==> src/rtl/io_pkg.sv <==
`default_nettype none
// ============================================================================
// Module      : io_pkg
// Description : Shared types, constants and helpers for the I/O port controller.
// Revision    : 1.0 - initial release
// ============================================================================
package io_pkg;

    // Service handshake states of the interrupt sequencer
    typedef enum logic [1:0] {
        IDLE    = 2'd0,
        REQ     = 2'd1,
        SERVICE = 2'd2
    } io_state_e;

    localparam int SYNC_STAGES = 2;
    localparam int MAX_PORTS   = 32;

    // Lowest set index of vec; returns 0 for an all-zero vector.
    function automatic int lowest_set(input logic [MAX_PORTS-1:0] vec);
        int idx;
        idx = 0;
        for (int i = MAX_PORTS - 1; i >= 0; i--) begin
            if (vec[i]) begin
                idx = i;
            end
        end
        return idx;
    endfunction

endpackage : io_pkg
`default_nettype wire

==> src/rtl/io_port_sync.sv <==
`default_nettype none
// ============================================================================
// Module      : io_port_sync
// Description : Multi-flop input synchroniser for one port with change detect.
// Revision    : 1.0 - initial release
// ============================================================================
module io_port_sync
    import io_pkg::*;
#(
    parameter int WIDTH = 8
) (
    input  logic             clk,
    input  logic             reset,
    input  logic [WIDTH-1:0] in_i,
    output logic [WIDTH-1:0] sync_o,
    output logic             change_o
);

    logic [WIDTH-1:0] stage_q [SYNC_STAGES];
    logic [WIDTH-1:0] prev_q;

    always_ff @(posedge clk or posedge reset) begin
        if (reset) begin
            for (int i = 0; i < SYNC_STAGES; i++) begin
                stage_q[i] <= '0;
            end
            prev_q <= '0;
        end else begin
            stage_q[0] <= in_i;
            for (int i = 1; i < SYNC_STAGES; i++) begin
                stage_q[i] <= stage_q[i-1];
            end
            prev_q <= stage_q[SYNC_STAGES-1];
        end
    end

    assign sync_o   = stage_q[SYNC_STAGES-1];
    // Any bit difference counts; the flag lasts exactly one cycle per change
    assign change_o = (stage_q[SYNC_STAGES-1] != prev_q);

endmodule : io_port_sync
`default_nettype wire

==> src/rtl/io_port_ctrl.sv <==
`default_nettype none
// ============================================================================
// Module      : io_port_ctrl
// Description : Parametrised input/output port block with change interrupts.
// Revision    : 1.0 - initial release
// ============================================================================
module io_port_ctrl
    import io_pkg::*;
#(
    parameter int WIDTH  = 8,
    parameter int NPORTS = 4,
    parameter int PSEL_W = $clog2(NPORTS)
) (
    input  logic                     clk,
    input  logic                     reset,
    input  logic [NPORTS*WIDTH-1:0]  in_p,
    output logic [NPORTS*WIDTH-1:0]  out_p,
    input  logic [PSEL_W-1:0]        sel,
    input  logic [WIDTH-1:0]         wr_data,
    input  logic                     we_port,
    input  logic                     we_mask,
    output logic [WIDTH-1:0]         rd_data,
    output logic                     irq,
    input  logic                     int_ack,
    input  logic                     int_done,
    output logic [PSEL_W-1:0]        int_id,
    output logic                     in_service
);

    if (NPORTS < 2 || NPORTS > WIDTH || NPORTS > MAX_PORTS) begin : g_param_check
        $error("io_port_ctrl: NPORTS must lie in 2..WIDTH");
    end

    logic [WIDTH-1:0]        sync_w [NPORTS];
    logic [NPORTS-1:0]       change_w;
    logic [NPORTS*WIDTH-1:0] out_q;
    logic [NPORTS-1:0]       mask_q;
    logic [NPORTS-1:0]       pending_q;
    logic [NPORTS-1:0]       pending_d;
    logic [NPORTS-1:0]       active_w;
    logic [NPORTS-1:0]       clr_w;
    logic [MAX_PORTS-1:0]    active_ext_w;
    logic [PSEL_W-1:0]       winner_w;
    logic                    grant_w;
    io_state_e               state_q;
    logic                    irq_q;
    logic                    in_service_q;
    logic [PSEL_W-1:0]       int_id_q;

    for (genvar g = 0; g < NPORTS; g++) begin : g_port
        io_port_sync #(
            .WIDTH    (WIDTH)
        ) u_sync (
            .clk      (clk),
            .reset    (reset),
            .in_i     (in_p[g*WIDTH +: WIDTH]),
            .sync_o   (sync_w[g]),
            .change_o (change_w[g])
        );
    end

    // Out-of-range selects match no port, so the read returns zero
    always_comb begin
        rd_data = '0;
        for (int i = 0; i < NPORTS; i++) begin
            if (sel == PSEL_W'(i)) begin
                rd_data = sync_w[i];
            end
        end
    end

    always_ff @(posedge clk or posedge reset) begin
        if (reset) begin
            out_q  <= '0;
            mask_q <= '0;
        end else begin
            for (int i = 0; i < NPORTS; i++) begin
                if (we_port && (sel == PSEL_W'(i))) begin
                    out_q[i*WIDTH +: WIDTH] <= wr_data;
                end
            end
            if (we_mask) begin
                mask_q <= wr_data[NPORTS-1:0];
            end
        end
    end

    assign active_w = pending_q & mask_q;

    always_comb begin
        active_ext_w                = '0;
        active_ext_w[NPORTS-1:0]    = active_w;
    end

    assign winner_w = PSEL_W'(lowest_set(active_ext_w));
    assign grant_w  = (state_q == REQ) && int_ack && (|active_w);
    assign clr_w    = grant_w ? ({{(NPORTS-1){1'b0}}, 1'b1} << winner_w) : '0;

    // Set after clear so a same-cycle change event on the winner survives
    assign pending_d = (pending_q & ~clr_w) | change_w;

    always_ff @(posedge clk or posedge reset) begin
        if (reset) begin
            pending_q <= '0;
        end else begin
            pending_q <= pending_d;
        end
    end

    always_ff @(posedge clk or posedge reset) begin
        if (reset) begin
            state_q      <= IDLE;
            irq_q        <= 1'b0;
            in_service_q <= 1'b0;
            int_id_q     <= '0;
        end else begin
            case (state_q)
                IDLE: begin
                    if (|active_w) begin
                        state_q <= REQ;
                        irq_q   <= 1'b1;
                    end
                end
                REQ: begin
                    if (grant_w) begin
                        state_q      <= SERVICE;
                        int_id_q     <= winner_w;
                        irq_q        <= 1'b0;
                        in_service_q <= 1'b1;
                    end else if (!(|active_w)) begin
                        // Request withdrawn, e.g. by a mask write
                        state_q <= IDLE;
                        irq_q   <= 1'b0;
                    end
                end
                SERVICE: begin
                    if (int_done) begin
                        state_q      <= IDLE;
                        in_service_q <= 1'b0;
                    end
                end
                default: begin
                    state_q      <= IDLE;
                    irq_q        <= 1'b0;
                    in_service_q <= 1'b0;
                end
            endcase
        end
    end

    assign out_p      = out_q;
    assign irq        = irq_q;
    assign in_service = in_service_q;
    assign int_id     = int_id_q;

endmodule : io_port_ctrl
`default_nettype wire

==> config.mk <==
export PLATFORM = asap7
export DESIGN_NAME = io_port_ctrl
export DESIGN_NICKNAME = d
export VERILOG_FILES = /design/src/rtl/io_pkg.sv /design/src/rtl/io_port_sync.sv /design/src/rtl/io_port_ctrl.sv
export SDC_FILE = /design/constraint.sdc
export NUM_CORES = 1
export LEC_CHECK = 0
export ABC_CLOCK_PERIOD_IN_PS = 660
export BUFFER_PORTS_ARGS = -buffer_cell BUFx2_ASAP7_75t_R
export CAP_MARGIN = 20
export CORE_ASPECT_RATIO = 0.8
export CORE_MARGIN = 2.5
export CORE_UTILIZATION = 40
export CORNER = WC
export DETAILED_ROUTE_END_ITERATION = 12
export GPL_ROUTABILITY_DRIVEN = 0
export GPL_TIMING_DRIVEN = 0
export PLACE_DENSITY = 0.74
export SLEW_MARGIN = 10
export SYNTH_ARGS = -nofsm -noshare
export SYNTH_HDL_FRONTEND = slang
export SYNTH_SLANG_ARGS = --single-unit
==> constraint.sdc <==
# times in ps, capacitances in fF
create_clock -name clk -period 660 [get_ports clk]
set_clock_uncertainty 10 [all_clocks]
set_input_delay 0 -clock clk [delete_from_list [all_inputs] [get_ports clk]]
set_output_delay 0 -clock clk [all_outputs]
set_load 2 [all_outputs]
Word-level counts from Yosys, hierarchy flattened
Cells that the tools add are included.

Register bits after elaboration: 142. Input port bits: 48. Output and inout bits: 44. Logic and storage cells: 76.

Eq/ne operators: 13. Shift-type cells: 1. Mux-type cells: 21. Bitwise operators: 6. Reduce and logical (&&, ||, !) cells: 13.

Operators with widths (number): 8-bit two-way mux (4); 8-bit inequality test (4); 2-bit two-way mux (8); 3-bit AND reduction (3); 4-bit bitwise AND (2); 2-bit equality test (second input constant) (3); 1-bit logical AND (6); 2-bit inequality test (second input constant) (3); 1-bit one-hot mux with 3 select lines (2); 2-bit one-hot mux with 3 select lines (1); 1-bit two-way mux (5); 2-bit by 1-bit equality test with 1-bit output (second input constant) (2); 2-bit zero test (2); 4-bit two-way mux (1); 4-bit NOT (1); 4-bit OR (1); 4-bit OR reduction (1); 1-bit by 2-bit << shifter with 4-bit output (first input constant) (1); 3-bit inequality test (second input constant) (1); 1-bit NOT (2); 2-bit AND reduction (1).

Logic depth before layout (Yosys ltp)
Gate-level depths: netlist (run 1).

Depth after elaboration: 10. Gate-level depth with buffers: 7. Mapped depth without buffers: 4.

By module
A second synthesis (run 1) with hierarchy kept.

Cells, all modules: 504. Area, all modules: 83.893 um^2.

By module, submodules not included: io_port_sync (instances 4, cells an instance 60, area an instance 11.970 um^2); io_port_ctrl (instances 1, cells an instance 264, area an instance 36.013 um^2).

Worst setup path after synthesis (run 1)
Ideal clock, no wire load.

Path type: flip-flop to flip-flop. From: reg state_q[0]. To: reg int_id_q[0], in the netlist int_id[0]. Setup time: 34.7 ps. Arrival time: 275.5 ps. Slack: 339.8 ps. Cell stages (with the launch flop): 6. Period minus slack after synthesis: 320.2 ps. Cells stage by stage: DFFASRHQNx1 -> INVx1 -> AND3x1 -> BUFx2 -> AND4x1 -> AO21x1.

Longest elaborated chain between the ends: 4.

Ends and longest elaborated chain: from (decl) (line io_port_ctrl.sv:45) `io_state_e state_q;`; from (signal assigned) (line io_port_ctrl.sv:112) `state_q <= IDLE;`; from (signal assigned) (line io_port_ctrl.sv:120) `state_q <= REQ;`; from (signal assigned) (line io_port_ctrl.sv:126) `state_q <= SERVICE;`; 2-bit by 1-bit equality test with 1-bit output * (line io_port_ctrl.sv:96, io_port_ctrl.sv:117); 1-bit logical AND (2 in series) (line io_port_ctrl.sv:96) `assign grant_w = (state_q == REQ) && int_ack && (|active_w);`; 2-bit AND reduction (no source line) *; to (signal assigned) (line io_port_ctrl.sv:127) `int_id_q <= winner_w;`; to (decl) (line io_port_ctrl.sv:48) `logic [PSEL_W-1:0] int_id_q;`.

Mark *: on every way between the ends. The rest lies on a longest branch, timed or not. A chain may end at the register's enable or synchronous reset.

Worst setup path after layout (run 1)
From: reg g_port[2].u_sync.stage_q (netlist bit g_port[2].u_sync.sync_o[0]). To: out rd_data[0].

Longest elaborated chain between the ends: 2.

Ends and longest elaborated chain: from (decl) (line io_port_sync.sv:19) `logic [WIDTH-1:0] stage_q [SYNC_STAGES];`; from (signal, indexed assignment) (line io_port_sync.sv:31) `stage_q[i] <= stage_q[i-1];`; 8-bit two-way mux (2 in series) (line io_port_ctrl.sv:66) `if (sel == PSEL_W'(i)) begin`; to (decl) (line io_port_ctrl.sv:22) `output logic [WIDTH-1:0] rd_data,`.

No other way between the ends.

==> key figures, run 1 <==
Synthesis
  – Synth warnings: 1
  – Async S/R FF share, synth: 1.00
  – Post-synthesis sequential area ratio: 0.667
  – Top_reg_cell synth: DFFASRHQNx1
  – Syn_area_per_cell: 0.177 um2
  – Top post-synthesis cells by area: DFFASRHQNx1 67%, INVx1 6.0%, NAND2x1 4.9%, XNOR2x2 4.8%, OA21x2 4.6%
  – Area share of the largest cell type after synthesis: 0.667
  – Area leader, netlist: DFFASRHQNx1
  – #FFs+latches synth: 142
  – Synth cell types: 27
  – Cells after Synth: 455
  – Synthesized cell area: ~81 um2

Worst setup path
  – Critical Path RT: 650 ps
  – CP top delay family: flip-flops
  – Crit path launch type: flop
  – FF-to-FF path depth: 5
  – WP buf/inv: 1
  – Worst Path Max Fanout: 3
  – Crit path kind: reg2out
  – Kind of end point of the critical path: primary output
  – CP max-delay cell: DFFASRHQNx1
  – FF-to-FF Start: state_q[0]
  – CP max stage delay: 105 ps
  – FF-to-FF End: int_id[0]
  – Crit-path cells: NAND2x1 > OA211x2 > AO21x1 > BUFx2
  – Reg2Reg Setup Slack: 319 ps
  – Critical Path AT: 385 ps

STA
  – Final hold vios: 0
  – Final Setup Violations: 0
  – Slew Limit Fails: 0
  – Period utilisation layout: 0.599
  – Fin crit period: 395 ps
  – RSZ-0062 raised after global routing: false
  – FMAX: 2530 MHz
  – Least-Margin Pin Slew: 221 ps
  – Setup TNS Final: 0 ps
  – Slew margin rel.: 0.309

Placed design
  – Cells after DPL: 780
  – HPWL Detailed: ~1200 um
  – IO buf count: 90

GRT
  – Vias in the first global route: 5357
  – First-pass GRT wire length: 2720 um
  – Total GRT Usage: 0.0585
  – Largest net degree at the start of global routing: 55
  – Gr ovfl total: 0

Floorplanning
  – Die area: 370 um2
  – Site Rows: 46
  – Chip width: between 20 and 25 um
  – Die Ht: 17.7 um
  – Core area: between 150 and 200 um2
  – I/O pin count: 92
  – Initial Utilization: 0.411

Run status
  – Run status: completed

Run
  – Max Cap Viol: 0

Finish
  – Fillers: 916
  – Layout area overhead: 50.3%
  – Layout Nets: 1014
  – Non-filler cells, final: 1071
  – Diode count: 0
  – Fraction of layout cells with a size suffix above 1: 0.490

Routing
  – Drt pass-1 iters: 4
  – DRT antenna net count: 0
  – DR vias: 5782
  – Residual DRC: 0
  – Vias per cell: 5.40
  – Initial detailed-routing violation count: approximately 160
  – DRT Wirelength: 1870 um
  – DR WL/cell: ~1.7 um

Clock tree
  – CTS Root Cell: BUFx4
  – CTS H-tree depth: 4
  – CTS Sinks: between 100 and 150
  – Post-CTS Setup Bufs: 0
  – CTS buffer count: 17
  – Worst-path clk slew: 24 ps
  – CTS tree: built
  – Worst-skew pair later-pin latency: 124 ps
  – Longest Clk Path Bufs: 2

Hold path
  – Hold Path Class: in2reg
  – WHS Endpoint: state_q[1]
  – Hold Path Cell Cnt: 7
  – Hold_sp: int_done

Power
  – Flop pwr share: 0.401
  – Clk pwr share: 0.382
  – Psw: between 0.0001 and 0.00015 W
  – P_leak: ~1100 nW
  – Internal Power: 0.000360 W
  – Sw Ratio: 0.283
  – Pwr Density: 4150 nW/um2
  – Combinational share of power: 0.217
  – VDD IR max: approximately 2.6 mV
[registers in the layout, indices dropped and copies added (netlist names)]
name / cells
g_port.u_sync.prev_q: 32
g_port.u_sync.stage_q: 32
g_port.u_sync.sync_o: 32
out_p: 32
mask_q: 4
pending_q: 4
int_id: 2
state_q: 2
in_service: 1
irq: 1
[power groups by stage]
stage / Sequential, W / Clock [W] / Combinational (W)
3_3_place_gp: 0.000206 / 0 / 0.0000833
6_report: 0.000202 / 0.000192 / 0.000109
4_1_cts: 0.000202 / 0.000193 / 0.000102
3_5_place_dp: 0.000205 / 0 / 0.0000857
5_1_grt: 0.000203 / 0.000201 / 0.000116
2_1_floorplan: 0.000204 / 0 / 0.0000608
[cell families (layout without fill, tap and decap cells)]
group / count (synthesis) / after routing / share of synthesized area
AO/OA/AOI/OAI: 78 / 78 / 0.101
other: 1 / 142 / 0.000542
XOR/XNOR: 30 / 30 / 0.0596
buffers and inverters: 128 / 511 / 0.0872
flip-flops: 142 / 142 / 0.667
AND/OR/NAND/NOR: 76 / 76 / 0.0845
[per-layer routing]
metal	GRT usage	wire, um
M2	0.123	660
M3	0.119	939
M7	0	0
M5	0.0136	54
M6	0	0
M4	0.0305	212
[what timing repair did]
| action | in CTS | in global routing |
|---|---|---|
| resized for setup | 0 | 0 |
| hold buffers | 163 | 96 |
| setup endpoints to repair | 0 | 0 |
| endpoints found under the hold margin | 162 | 24 |
[area by class of cell]
cell class                      instances  area, um2  share of cell area
Sequential cell                       142       53.8               0.444
Timing Repair Buffer                  351       26.3               0.217
Multi-Input combinational cell        184       19.8               0.163
Tie cell                              142       6.21              0.0512
Inverter                              113       5.04              0.0416
Clock buffer                           23       4.30              0.0354
Tap cell                               92       2.68              0.0221
Buffer                                 15       2.07              0.0171
Clock inverter                          9       1.09             0.00901
[worst register-to-register path: cells and delay by family, from the launching register on]
family,cells,stage delay (ps)
AO/OA/AOI/OAI,1,25
flip-flops,1,109
buffers and inverters,2,72
AND/OR/NAND/NOR,2,91
[cell usage in the layout, fill, tap and decap left out]
master | synthesis | final
BUFx12f | 2 | 2
DFFASRHQNx1 | 142 | 142
OR2x2 | 3 | 3
AND3x1 | 4 | 4
AOI21x1 | 3 | 3
XOR2x2 | 6 | 6
INVx5 | 0 | 1
BUFx8 | 0 | 1
CKINVDCx5p33 | 0 | 1
OR3x1 | 4 | 4
OR4x1 | 2 | 2
AO221x1 | 2 | 2
AO32x1 | 1 | 1
BUFx4 | 0 | 1
XNOR2x2 | 24 | 24
NOR2x1 | 11 | 11
AO21x1 | 19 | 19
AND4x1 | 4 | 4
BUFx24 | 0 | 2
BUFx2 | 4 | 355
OA211x2 | 10 | 10
BUFx3 | 1 | 1
INVx2 | 2 | 2
NAND2x1 | 45 | 45
AO22x1 | 1 | 1
OAI21x1 | 3 | 3
BUFx6f | 8 | 8
TIEHIx1 | 1 | 142
INVx4 | 0 | 2
AND5x1 | 3 | 3
BUFx10 | 0 | 19
OA21x2 | 36 | 36
OAI22x1 | 3 | 3
INVx3 | 0 | 2
INVx1 | 111 | 110
INVx6 | 0 | 4
[synthesized netlist by cell type, types with 2 or more instances]
| cell type | number |
|---|---|
| NOR2x1 | 11 |
| XNOR2x2 | 24 |
| INVx2 | 2 |
| AND5x1 | 3 |
| XOR2x2 | 6 |
| AO221x1 | 2 |
| DFFASRHQNx1 | 142 |
| OAI22x1 | 3 |
| AO21x1 | 19 |
| BUFx12f | 2 |
| BUFx6f | 8 |
| NAND2x1 | 45 |
| OAI21x1 | 3 |
| BUFx2 | 4 |
| INVx1 | 111 |
| OA21x2 | 36 |
| OR2x2 | 3 |
| AND4x1 | 4 |
| AOI21x1 | 3 |
| OR4x1 | 2 |
| OA211x2 | 10 |
| OR3x1 | 4 |
| AND3x1 | 4 |
[metrics by stage]
stage | utilization | hold WS (ps) | total power, W | setup WS, ps | area (um2)
floorplan | - | -28.9 | 0.000265 | 326 | 86.9
global placement | 0.489 | -3.18 | 0.000289 | 211 | 96.2
detailed placement | 0.494 | -3.07 | 0.000291 | 323 | 97.1
CTS | 0.582 | -86.5 | 0.000496 | 265 | 114
global route | 0.618 | 6.10 | 0.000520 | 252 | 121
finish | 0.618 | 7.57 | 0.000503 | 265 | 121
[worst max path at each step]
stage | endpoint | cells past startpoint | slack (ps) | from
after CTS | rd_data[0] | 4 | 265 | g_port[2].u_sync.sync_o[0]
after floorplan | g_port[0].u_sync.prev_q[0] | 1 | 326 | reset
after global routing | rd_data[0] | 4 | 252 | g_port[2].u_sync.sync_o[0]
final | rd_data[0] | 4 | 265 | g_port[2].u_sync.sync_o[0]
after global placement | out_p[26] | 2 | 211 | reset
after detailed placement | int_id[0] | 5 | 323 | state_q[0]
Power figures use the tool's default switching activity.
==> run 2: changes to the inputs <==
Settings changed: ABC_AREA set to 1, ABC_CLOCK_PERIOD_IN_PS 660 to 330.
Clock period 660 ps to 330 ps, I/O delays scaled along.
==> run 2 against run 1 <==
- the run now ends with setup timing unresolved
- die area increased by 0.56%
- clock power grew 96%
- non-clock buffer count is 44 higher
- routed wire length up 3.7%
- worst setup slack got worse by 300 ps
- register-to-register slack worse by 310 ps
- sequential share of layout area down 1.9 points
==> key figures, run 2 <==
Run
  – Max Cap Viol: 0

Clock tree
  – Longest Clk Path Bufs: 2
  – CTS H-tree depth: 4
  – CTS Root Cell: BUFx4
  – CTS buffer count: 17
  – Worst-skew pair later-pin latency: 125 ps
  – CTS tree: built
  – CTS Sinks: roughly 140
  – Worst-path clk slew: 25 ps

Synthesis
  – Top post-synthesis cells by area: DFFASRHQNx1 66%, INVx1 6.4%, NOR2x1 5.6%, AO21x1 4.6%, XNOR2x2 3.2%
  – Post-synthesis sequential area ratio: 0.662
  – Synthesized cell area: 81.3 um2
  – Most frequent cell after synthesis: DFFASRHQNx1
  – Post-synth top cells: 142 x DFFASRHQNx1, 119 x INVx1, 52 x NOR2x1, 43 x AO21x1
  – Cells after Synth: 462
  – Area leader, netlist: DFFASRHQNx1
  – #FFs+latches synth: approximately 140
  – Synth warnings: 1
  – Syn_area_per_cell: between 0.15 and 0.2 um2
  – Async S/R FF share, synth: 1.00
  – Top_reg_cell synth: DFFASRHQNx1
  – Area share of the largest cell type after synthesis: 0.662
  – Synth cell types: 30

Floorplanning
  – Die Ht: approximately 18 um
  – I/O pin count: 92
  – Die area: ~370 um2
  – Chip width: between 20 and 25 um
  – Core area: 197 um2
  – Site Rows: 46
  – Initial Utilization: 0.413

STA
  – Fin crit period: 367 ps
  – Period utilisation layout: 1.11
  – Slew margin rel.: 0.662
  – Final Setup Violations: 8
  – Least-Margin Pin Slew: around 110 ps
  – FMAX: 2720 MHz
  – Worst setup margin: -37.0 ps
  – Worst hold slack: about 6.6 ps
  – Slew Limit Fails: 0
  – Final hold vios: 0
  – RSZ-0062 raised after global routing: true

Placed design
  – HPWL Detailed: 1130 um
  – IO buf count: 90
  – Cells after DPL: 787
  – Pre-CTS setup slack: -19.6 ps

Routing
  – Initial detailed-routing violation count: 202
  – M2 Wirelength: 599 um
  – DR vias: between 6000 and 7000
  – Residual DRC: 0
  – Vias per cell: 5.38
  – DR WL M3: 1100 um
  – Drt pass-1 iters: 4
  – DR WL/cell: 1.72 um
  – M4 Wirelength: 167 um
  – DRT antenna net count: 0
  – DRT Wirelength: 1940 um

Worst setup path
  – Crit path launch: g_port[2].u_sync.sync_o[7]
  – Kind of end point of the critical path: primary output
  – Crit path launch type: flop
  – Crit path kind: reg2out
  – FF-to-FF Start: state_q[1]
  – Critical Path RT: 320 ps
  – FF-to-FF path depth: 5
  – Critical Path AT: 357 ps
  – Worst Path Max Fanout: 2

Finish
  – Layout Nets: 1072
  – Commonest non-fill, non-tap cell in the layout: BUFx2
  – Commonest non-fill, non-tap cells in the layout: 388 x BUFx2, 142 x DFFASRHQNx1, 142 x TIEHIx1
  – Layout area overhead: 55.7%
  – Fraction of layout cells with a size suffix above 1: 0.486
  – Non-filler cells, final: about 1100
  – Diode count: 0

Power
  – Final Power: 0.00102 W
  – Pwr Density: slightly above 8000 nW/um2
  – P_leak: between 1000 and 1500 nW
  – VDD IR max: 3.82 mV

GRT
  – First-pass GRT wire length: 2730 um
  – Vias in the first global route: 5543
  – Gr ovfl total: 0
  – Largest net degree at the start of global routing: 62
  – Total GRT Usage: 0.0581

Hold path
  – Hold Path Cell Cnt: 6
  – Hold Path Class: in2reg
  – Hold_sp: wr_data[5]

Run status
  – Failing checks: setup timing
  – Run status: complete, but fails checks
-- run 2: cell count changes in the layout (fill, tap and decap cells not counted), sizes merged, moves of 28 or more --
cell	delta
AO21	+28
BUF	+41
OA21	-35
NAND2	-33
NOR2	+42
-- run 2: final cells by class --
cell class	count	area, um2
repair buffers	402	30.6
tie cells	142	6.21
clock buffers	20	3.79
well taps	92	2.68
clock inverters	12	1.85
plain buffers	8	1.33
multi-input cells	189	20.8
flip-flops and latches	142	53.8
inverters	122	5.54
fillers	828	70.5
-- run 2: cells by family after synthesis --
group	count (synthesis)	synth area share
xor gates and xnor gates	32	0.0631
buffers and inverters	130	0.0832
DFF	142	0.662
AOI/OAI and AO/OA	76	0.0979
and+or+nand+nor	81	0.0936
other	1	0.000538
-- run 2: power by group --
part           leakage [nW]  internal (W)  switching (W)
clock network          98.0      0.000203       0.000174
registers               350      0.000367      0.0000215
logic                   739      0.000136       0.000120
total                  1190      0.000706       0.000316
-- run 2: final timing paths --
| kind | endpoint | slack, ps |
|---|---|---|
| setup / recovery | rd_data[7] | -37 |
| hold / removal | out_p[21] | 7 |
| setup reg to reg | state_q[0] | 7 |
| hold reg to reg | g_port[1].u_sync.sync_o[1] | 50 |
| max in group asynchronous | g_port[0].u_sync.prev_q[4] | 185 |
| min in group asynchronous | out_p[30] | 14 |
-- run 2: worst max-delay path: stages, from the launching register on --
cell and delay, ps:
DFFASRHQNx1 94, INVx1 26, AO22x2 43, OA22x2 41, BUFx6f 28
-- run 2: metrics by stage --
| step | cell area [um2] | util | TNS, ps |
|---|---|---|---|
| 6_report | 127 | 0.642 | -254 |
| 5_1_grt | 127 | 0.642 | -379 |
| 4_1_cts | 118 | 0.600 | -268 |
| 3_5_place_dp | 97.7 | 0.495 | -67.0 |
| 3_3_place_gp | 96.8 | 0.491 | -36.9 |
| 2_1_floorplan | 87.6 | - | 0 |
-- run 2: repair_timing --
action | 4_1_cts | 5_1_grt
hold endpoints to repair | 159 | 27
hold buffers | 170 | 90
setup buffers | 27 | 24
setup endpoints to repair | 13 | 16
gates cloned | 0 | 0
pin swaps | 5 | 10
-- run 2: layer usage --
layer  share of wire  track usage
M2              0.31        0.108
M3              0.57        0.129
M4             0.086       0.0251
M5             0.039       0.0196
M6                 0            0
M7                 0            0
